<file path="src/rtl/wallace_tree_multiplier.sv">
// Unsigned 3x3 Wallace-tree multiplier with ripple-carry final adder and registered outputs.
// Define WALLACE_PIPE_EN to register the two reduced rows ahead of the final adder (latency 2).

module wallace_ha (
  input  logic i_a,
  input  logic i_b,
  output logic o_s,
  output logic o_c
);
  assign o_s = i_a ^ i_b;
  assign o_c = i_a & i_b;
endmodule

module wallace_fa (
  input  logic i_a,
  input  logic i_b,
  input  logic i_c,
  output logic o_s,
  output logic o_c
);
  assign o_s = i_a ^ i_b ^ i_c;
  assign o_c = (i_a & i_b) | (i_a & i_c) | (i_b & i_c);
endmodule

module wallace_tree_multiplier (
  input  logic       clk,
  input  logic       rst_n,
  input  logic [2:0] A,
  input  logic [2:0] B,
  output logic [5:0] PRODUCT,
  output logic       cout
);

  // w_pp[i][j] carries weight 2^(i+j)
  logic [2:0][2:0] w_pp;

  for (genvar gi = 0; gi < 3; gi++) begin : g_pp_row
    for (genvar gj = 0; gj < 3; gj++) begin : g_pp_col
      assign w_pp[gi][gj] = A[gj] & B[gi];
    end
  end

  logic w_s1_1, w_c1_1;
  logic w_s1_2, w_c1_2;
  logic w_s1_3, w_c1_3;

  wallace_ha u_s1_col1 (
    .i_a (w_pp[0][1]),
    .i_b (w_pp[1][0]),
    .o_s (w_s1_1),
    .o_c (w_c1_1)
  );

  wallace_fa u_s1_col2 (
    .i_a (w_pp[0][2]),
    .i_b (w_pp[1][1]),
    .i_c (w_pp[2][0]),
    .o_s (w_s1_2),
    .o_c (w_c1_2)
  );

  wallace_ha u_s1_col3 (
    .i_a (w_pp[1][2]),
    .i_b (w_pp[2][1]),
    .o_s (w_s1_3),
    .o_c (w_c1_3)
  );

  // After stage 1 every column already holds at most two bits, so stage 2 only
  // arranges them into the two rows fed to the final adder.
  logic [5:0] w_row_a;
  logic [5:0] w_row_b;

  assign w_row_a = {1'b0, w_pp[2][2], w_s1_3, w_s1_2, w_s1_1, w_pp[0][0]};
  assign w_row_b = {1'b0, w_c1_3, w_c1_2, w_c1_1, 2'b00};

  logic [5:0] w_add_a;
  logic [5:0] w_add_b;

`ifdef WALLACE_PIPE_EN
  logic [5:0] r_row_a;
  logic [5:0] r_row_b;

  always_ff @(posedge clk or negedge rst_n) begin
    if (!rst_n) begin
      r_row_a <= '0;
      r_row_b <= '0;
    end else begin
      r_row_a <= w_row_a;
      r_row_b <= w_row_b;
    end
  end

  assign w_add_a = r_row_a;
  assign w_add_b = r_row_b;
`else
  assign w_add_a = w_row_a;
  assign w_add_b = w_row_b;
`endif

  logic [6:0] w_carry;
  logic [5:0] w_sum;

  assign w_carry[0] = 1'b0;

  for (genvar gk = 0; gk < 6; gk++) begin : g_ripple
    wallace_fa u_fa (
      .i_a (w_add_a[gk]),
      .i_b (w_add_b[gk]),
      .i_c (w_carry[gk]),
      .o_s (w_sum[gk]),
      .o_c (w_carry[gk+1])
    );
  end

  logic [5:0] r_product;
  logic       r_cout;

  always_ff @(posedge clk or negedge rst_n) begin
    if (!rst_n) begin
      r_product <= '0;
      r_cout    <= 1'b0;
    end else begin
      r_product <= w_sum;
      r_cout    <= w_carry[6];
    end
  end

  assign PRODUCT = r_product;
  assign cout    = r_cout;

endmodule

</file>
<file path="config.mk">
export PLATFORM = asap7
export DESIGN_NAME = wallace_tree_multiplier
export DESIGN_NICKNAME = d
export VERILOG_FILES = /design/src/rtl/wallace_tree_multiplier.sv
export SDC_FILE = /design/constraint.sdc
export NUM_CORES = 1
export LEC_CHECK = 0
export ABC_CLOCK_PERIOD_IN_PS = 320
export BUFFER_PORTS_ARGS = -buffer_cell BUFx2_ASAP7_75t_R
export CORE_AREA = 1 1 5.1 5.3
export CORNER = TC
export DETAILED_ROUTE_END_ITERATION = 7
export DIE_AREA = 0 0 6.1 6.3
export HOLD_SLACK_MARGIN = 6.0
export PLACE_DENSITY_LB_ADDON = 0.15
export SKIP_LAST_GASP = 1
export SLEW_MARGIN = 20
export SYNTH_ARGS = -nofsm -noshare
export SYNTH_HDL_FRONTEND = slang
export SYNTH_HIERARCHICAL = 1
export SYNTH_MINIMUM_KEEP_SIZE = 0
export SYNTH_SLANG_ARGS = --single-unit
</file>
<file path="constraint.sdc">
# times in ps, capacitances in fF
create_clock -name clk -period 320 [get_ports clk]
set_clock_uncertainty 5 [all_clocks]
set_input_delay 32 -clock clk [delete_from_list [all_inputs] [get_ports clk]]
set_output_delay 32 -clock clk [all_outputs]
set_load 5 [all_outputs]
</file>
-- After elaboration in Yosys (flattened, before gate mapping)
Cells that the tools add are included.
- flip-flop bits (word level): 6
- output and inout port bits: 7
- logic and storage cells: 37
- bitwise logic cells: 36
- operators with widths (operator ; count):
    bitwise AND 1 bit ; 21
    bitwise XOR 1 bit ; 9
    OR 1 bit ; 6

-- Logic depth before layout (Yosys ltp)
Gate-level depths: netlist of run 1.
- word-level depth: 10
- depth in mapped cells: 13
- mapped depth without buffers: 13

-- Hierarchy
The synthesis of run 1 kept the hierarchy.
- by module, submodules not included (module ; instances ; cells each ; area an instance (µm²) ; seq. area each (µm²)):
    wallace_tree_multiplier ; 1 ; 25 ; 3.835 ; 2.654
    wallace_fa ; 7 ; 3 ; 0.350 ; 0.000
    wallace_ha ; 2 ; 2 ; 0.262 ; 0.000

-- Worst setup path before layout of run 1
No wires, ideal clock.
- path type: in2reg
- from: input A[2]
- to: register r_product[5], in the netlist PRODUCT[5]
- arrival: 296.1 ps
- slack: 10.4 ps
- cell stages on the path: 11
- path buffers: 0
- path through: AND2x2 > FAx1 > INVx3 > FAx1 > INVx3 > FAx1 > INVx3 > FAx1 > INVx3 > FAx1 > INVx3
- longest elaborated chain between the ends: 10
- ends and longest elaborated chain (item ; line ; text):
    start, declared ; 28 ; input logic [2:0] A,
    bitwise AND 1 bit (*) ; 39 ; assign w_pp[gi][gj] = A[gj] & B[gi];
    bitwise XOR 1 bit (*) (2 in series) ; 21 ; assign o_s = i_a ^ i_b ^ i_c;
    net w_add_a[2] ; 77 ; logic [5:0] w_add_a;
    bitwise AND 1 bit (*) ; 22 ; assign o_c = (i_a & i_b) | (i_a & i_c) | (i_b & i_c);
    net w_carry[3] ; 101 ; logic [6:0] w_carry;
    bitwise AND 1 bit ; 22 ;
    OR 1 bit ; 22 ;
    OR 1 bit (*) ; 22 ;
    net w_carry[4] ; 101 ;
    bitwise AND 1 bit ; 22 ;
    OR 1 bit ; 22 ;
    OR 1 bit (*) ; 22 ;
    net w_carry[5] ; 101 ;
    end signal, assigned ; 124 ; r_product <= w_sum;
    end, declared ; 116 ; logic [5:0] r_product;
Mark *: on every way through the listed nets, which the timed path passes. The rest lies on a longest branch.

==> results by stage, run 1 <==
Global routing:
- For this run the aggregate overflow at the end of global routing stands at 0.
- The via count of the first global-routing pass is 413.
- For this run, the total global-route usage over all layers was measured as 0.0286.
- The maximum number of pins on one net before global-route repair is 8.
- The first-pass GRT wire length is 139 um.

Worst setup path:
- In this run the worst path has a maximum fanout of 3.
- The worst path required time is 344 ps.
- The category of cells accounting for the largest share of critical-path delay is adder cells.
- The master of the slowest instance on the critical path is FAx1.
- In this design, the stage delay of the slowest critical-path cell is 45 ps.
- In this run the number of cells on the critical path is 13.
- The number of buffers and inverters on the critical path is 7.
- The signal on the critical path passes through BUFx2 > AND2x2 > FAx1 > BUFx3 > INVx3 > FAx1 > INVx3 > FAx1 > INVx3 > FAx1 > INVx3 > FAx1 > INVx3.
- The startpoint class of the critical path is an input port.
- The data arrival time of the worst path is 323 ps.
- The critical path class is in -> reg.
- The worst setup path is captured at a flip-flop.

Placement:
- At the end of routability-driven placement, the weighted congestion stood at 0.484.
- The quantity of I/O buffers inserted on ports is 14.
- The HPWL after detailed placement is 71.4 um.
- The worst-case setup slack after placement is -20.0 ps.

Layout:
- Relative to the synthesized area, the layout overhead comes to 47.1%.
- The count of antenna diodes in the layout is 0.
- In the layout the commonest cells are 20 x BUFx2, 14 x INVx3, 11 x AND2x2.
- The leading cell type in the layout, fill and taps excluded is BUFx2.
- The number of filler cells placed in the layout is 101.
- The number of nets in the finished design is 101.
- The share of the core filled with cells is 0.611.
- The share of cells above drive strength 1 is 0.588.

Synth:
- The post-synthesis cell count is 50.
- The share of synthesized area in the top cell type comes to 0.390.
- DFFASRHQNx1 takes more of the synthesized area than any other cell.
- The post-synthesis cell area is 6.81 sq um.
- The number of unique standard cell types used by synthesis is 8.
- The total of warnings raised by yosys is 41.
- The share of the Yosys chip area taken by registers is 0.390.
- After synthesis, the cell types taking the most area are DFFASRHQNx1 39%, FAx1 21%, INVx3 15%.
- The synthesized design contains 7 register bits.
- The average cell area after synthesis is 0.136 sq um.

CTS:
- CTS saw 7 sinks.
- The clock transition at the register clock pins on the worst setup and hold paths after CTS is 14 ps.
- The clock passes through at most 2 buffers.
- TritonCTS created 3 clock buffers.
- CTS built an H-tree with a depth of 1.
- The quantity of gates resized following cts is 0.
- The cell sitting at the root of the clock tree is a BUFx2.
- TritonCTS built the clock tree.

Pwr:
- The internal power of the cells totals 58.1 uW.
- For this design the total switching power over the nets is 35.2 uW.
- The share of total power dissipated in sequential elements is 0.324.
- The maximum VDD drop is 2.75 mV.
- After layout, the design draws a total of 93.3 uW.
- The static leakage power is 6.58 nW.
- The share of total power dissipated in combinational logic is 0.449.
- The clock share of power is 0.227.
- The areal power density over the cells is 9320 nW/um^2.
- Of the total power, the share spent switching nets is 0.377.

Timing:
- Setup repair after global routing left no endpoint under its margin.
- Derived from the worst setup path, the maximum achievable clock frequency is 3.35 GHz.
- The max-slew violation total from the final report came to 0.
- The total setup violations reported at the end of the flow is 0.
- The final number of hold-violating endpoints is 0.
- The slew at the pin with the worst max-slew slack is 63.7 ps.
- The minimum setup slack in the final design is 21.1 ps.
- The period utilization is 0.934.
- In this run the tightest slew margin relative to its limit is 0.801.
- The clock period minus worst slack is 299 ps.

Route:
- The first routing iteration left 11 violations.
- The number of nets with antenna violations after routing is 0.
- Using the TritonRoute via totals, the vias-per-cell ratio works out to 3.23.
- For this run, the detailed router's first-pass iteration total came to 2.
- The per-cell routed wire length is 0.574 um.
- The number of DRC violations after detailed routing is 0.
- The final layout contains routed wiring with a total length of 66 um.
- The number of vias in the routed layout is 371.

Floorplanning:
- The initial standard-cell utilization of the core is 0.415.
- The x dimension of the die is 6.10 um.
- The number of I/O pins is 15.
- After floorplanning, the core was sized to cover 16.4 sq um.
- The die span in y is 6.30 um.
- The die covers 38.4 sq um.
- The cell row count is 15.

Hold path:
- In this run the worst hold path is classified as in -> async.

Flow run:
- The tool flagged a number of max-cap violations equal to 0.

Status:
- The flow ran to the end, and the final reports show no timing, DRC or antenna violations.
[power groups by stage]
| stage | Sequential [mW] | Clock [mW] | Combinational, mW |
|---|---|---|---|
| floorplan | 0.0306 | 0 | 0.0311 |
| global placement | 0.0306 | 0 | 0.0418 |
| detailed placement | 0.0307 | 0 | 0.0420 |
| CTS | 0.0303 | 0.0216 | 0.0424 |
| global route | 0.0304 | 0.0226 | 0.0441 |
| finish | 0.0302 | 0.0211 | 0.0419 |
[cell usage after synthesis (all sizes together)]
master     count
DFFASRHQN      7
FA             7
AND2          11
XOR2           2
INV           21
TIELO          1
TIEHI          1
[metal layers]
layer  global-route usage  wire [um]  vias to the layer above
M4                 0.0229         14                        4
M6                      0          0                        0
M7                      0          0                        -
M3                 0.0496         30                       18
M2                 0.0448         16                      182
M1                      -          -                      167
M5                 0.0261          4                        0
[layout make-up]
cell class / instances / area [sq um] / area share
Tap cell: 30 / 0.875 / 0.0873
Tie cell: 12 / 0.525 / 0.0524
Multi-Input combinational cell: 20 / 2.74 / 0.274
Sequential cell: 7 / 2.65 / 0.265
Clock buffer: 4 / 0.292 / 0.0291
Inverter: 21 / 1.33 / 0.132
Timing Repair Buffer: 21 / 1.60 / 0.160
[what timing repair did]
| action | 4_1_cts | 5_1_grt |
|---|---|---|
| hold buffers | 2 | 0 |
| hold endpoints to repair | 7 | 0 |
| setup buffers | 0 | 0 |
[tightest hold or removal path, delay by kind of cell]
family	cells	cell delay, ps
buffers and inverters	3	54
[flip-flops by register name, indices dropped and copies added (netlist names)]
signal / cells
PRODUCT: 6
cout: 1
[stage by stage]
stage | cells | cell area, sq um | setup TNS (ps) | hold slack, ps
after CTS | 115 | 10.0 | 0 | 15.5
after global routing | 115 | 10.0 | 0 | 16.6
after detailed placement | 109 | 9.58 | -34.9 | 25.5
final | 115 | 10.0 | 0 | 15.9
after floorplan | 60 | 7.25 | 0 | 5.84
after global placement | 109 | 9.58 | -35.4 | 25.2
[logic make-up after synthesis]
kind of cell / synth area share
buf+inv: 0.195
simple gates: 0.141
fa+ha+maj: 0.210
flops: 0.390
xor+xnor: 0.0514
other cells: 0.0128
[path summary, 6_finish.rpt]
path | slack, ps | startpoint | to
max | 21 | A[1] | PRODUCT[5]$_DFF_PN0_
min | 16 | rst_n | PRODUCT[1]$_DFF_PN0_
max in group asynchronous | 279 | rst_n | cout$_DFF_PN0_
min in group clk | 46 | A[2] | PRODUCT[4]$_DFF_PN0_
No activity file was read; power rests on OpenSTA's default activity.
==> run 2, diff against run 1 <==
CORE_AREA = default   (was 1 1 5.1 5.3)
CORE_MARGIN = 1   (was default)
CORE_UTILIZATION = 30   (was default)
CTS_BUF_LIST = BUFx4_ASAP7_75t_R BUFx8_ASAP7_75t_R BUFx16f_ASAP7_75t_R   (was default)
DIE_AREA = default   (was 0 0 6.1 6.3)
==> results by stage, run 2 (synthesis results as in run 1) <==
Pwr:
- The static leakage power is 6.89 nW (+4.7%).
- The power after layout is 103 uW (+10%).
- The maximum VDD drop was 2.93 mV (+6.5%).
- The areal power density over the cells is 9970 nW/um^2 (+7.1%).

Timing:
- The period utilization is 0.906 (-0.0279).
- The slew at the pin with the worst max-slew slack came to 63.9 ps (+0.205 ps).
- The final number of hold-violating endpoints was 0 (unchanged).
- Setup repair after global routing left no endpoint under its margin.
- The total setup violations reported at the end of the flow was 0 (unchanged).
- The worst slew margin relative to its limit came to 0.800 (about the same).
- The max-slew violation total from the final report was 0 (unchanged).
- The clock period minus worst slack came to 290 ps (-8.91 ps).
- The maximum operating frequency is 3.45 GHz (+3.1%).

CTS:
- The TritonCTS sink count is 7 (unchanged).
- The TritonCTS clock tree is done.
- The number of H-tree branching levels came to 1 (unchanged).
- The maximum clock path buffer count was 2 (unchanged).
- The tree is rooted in a BUFx4.
- The clock transition at the register clock pins on the worst setup and hold paths after CTS is 12 ps (-2 ps).
- The clock buffer count from CTS is 3 (unchanged).

Route:
- The number of DRC violations after detailed routing is 0 (unchanged).
- The sum of routed wire length over all layers is 67 um (+1.5%).
- The M4 wirelength from detailed routing is 15 um (+7.1%).
- The routed length on M2 is 19 um (+19%).
- The per-cell routed wire length is 0.558 um (-2.7%).
- The number of violations reported at the end of detailed-routing iteration 0 was 11 (unchanged).
- The first-pass detailed-route iteration total is 2 (unchanged).
- The number of vias in the routed layout was 389 (+4.9%).
- The length of routed M3 wiring is 27 um (-10%).
- The number of nets with antenna violations after routing is 0 (unchanged).
- The via-per-instance ratio is 3.24 (+0.48%).
- In this run the top signal layer used is M5.

Worst setup path:
- The category of cells accounting for the largest share of critical-path delay is adder cells.
- The startpoint class of the critical path is an input port.
- The setup path with the least slack is of type in -> reg.
- The signal on the critical path passes through BUFx2 > AND2x2 > FAx1 > BUFx3 > INVx3 > FAx1 > INVx3 > FAx1 > INVx3 > FAx1 > INVx3 > FAx1 > INVx3.
- The sort of element at the end of the critical path is a flip-flop.
- The worst path required time is 354 ps (+10 ps).
- The data arrival time of the worst path is 324 ps (about the same).
- The worst path buffer plus inverter count was 7 (unchanged).
- Among all stages on the critical path, the largest delay is contributed by FAx1.
- The top fanout value on the critical path is 3 (unchanged).
- The worst stage delay on the critical path is 45 ps (about the same).

Global routing:
- The aggregate global-route resource usage is 0.0267 (-0.00182).
- The maximum number of pins on one net before global-route repair is 8 (unchanged).
- The via count of the first global-routing pass is 432 (+4.6%).
- The first-pass GRT wire length is 151 um (+8.6%).
- The total congestion overflow is 0 (unchanged).

Layout:
- The number of nets in the finished design was 102 (+0.99%).
- The number of filler cells placed in the layout is 121 (+20%).
- The top cell types in the final layout, fill and taps aside, are 16 x BUFx2, 14 x INVx3, 11 x AND2x2.
- The share of cells above drive strength 1 is 0.593 (+0.00479).
- The area growth from synthesis to layout is 51.8%.
- The count of placed standard cells in the final layout, fillers left out came to 120 (+4.3%).
- The count of antenna diodes in the layout came to 0 (unchanged).
- The storage element area is 2.65 sq um (unchanged).
- The number of flip-flops under the largest register name is 6 (unchanged).
- Leaving out fill and tap cells, the most frequent cell in the layout is BUFx2.
- The footprint of the multi-input gates is 2.74 sq um (unchanged).

Hold path:
- The tightest min-delay check is of the in -> async type.

Floorplanning:
- The x dimension of the die is 6.76 um (+11%).
- The area of the die is 45.8 sq um (+19%).
- The cell row count came to 17 (+2).
- The number of I/O pins is 15 (unchanged).
- The area of the placeable core came to 21.6 sq um (+31%).
- The initial standard-cell utilization of the core is 0.316 (-0.0994).
- The die span in y is 6.76 um (+7.4%).

Flow run:
- The max-cap check violation count is 0 (unchanged).

Placement:
- The global placement routability congestion is 0.475 (-1.9%).
- The estimated wirelength of the detail-placed design was 71.8 um (+0.56%).
- The quantity of I/O buffers inserted on ports came to 14 (unchanged).
- The number of placed instances, taps included is 114 (+4.6%).

Status:
- The flow ran to the end, and the final reports show no timing, DRC or antenna violations.
## run 2: cell types whose count changed in the layout (fill, tap and decap cells not counted), sizes merged
cell,previous run,this run
BUF,25,26
## run 2: final cells by class
cell class | count | area share
Clock buffer | 4 | 0.0395
Inverter | 21 | 0.128
Sequential cell | 7 | 0.257
Tie cell | 12 | 0.0508
Tap cell | 34 | 0.0959
Multi-Input combinational cell | 20 | 0.265
Timing Repair Buffer | 22 | 0.164
## run 2: worst max-delay path by stage
stage	from	to	slack (ps)	cells after the start
4_1_cts	A[1]	PRODUCT[5]$_DFF_PN0_	28	13
5_1_grt	A[1]	PRODUCT[5]$_DFF_PN0_	19	13
3_5_place_dp	A[1]	PRODUCT[5]$_DFF_PN0_	-20	13
3_3_place_gp	A[1]	PRODUCT[5]$_DFF_PN0_	-21	13
6_report	A[1]	PRODUCT[5]$_DFF_PN0_	30	13
2_1_floorplan	A[2]	PRODUCT[5]$_DFF_PN0_	10	11
## run 2: repair_timing
| action | 4_1_cts | 5_1_grt |
|---|---|---|
| setup endpoints to repair | 0 | 0 |
| setup buffers | 0 | 0 |
| hold buffers | 2 | 0 |
| endpoints found under the hold margin | 7 | 0 |
| gates resized for setup | 0 | 0 |
## run 2: stage by stage
step / hold slack [ps] / setup TNS, ps / cell area, sq um / utilization / worst slack [ps]
6_report: 7.91 / 0 / 10.3 / 0.479 / 30.0
5_1_grt: 9.35 / 0 / 10.3 / 0.479 / 18.9
4_1_cts: 8.22 / 0 / 10.3 / 0.479 / 28.4
3_5_place_dp: 25.5 / -33.3 / 9.78 / 0.454 / -19.6
3_3_place_gp: 25.4 / -35.5 / 9.78 / 0.454 / -20.5
2_1_floorplan: 5.84 / 0 / 7.25 / - / 10.4
## run 2: power by group
group	internal, mW	total [mW]	switching [mW]
Combinational	0.0169	0.0422	0.0252
Clock	0.0221	0.0306	0.00851
Sequential	0.0289	0.0303	0.00136
## run 2: metal layers
layer / vias to the layer above / global-route usage
M1: 170 / -
M2: 197 / 0.0420
M3: 18 / 0.0484
M4: 4 / 0.0231
M5: 0 / 0.0207
M6: 0 / 0
M7: - / 0
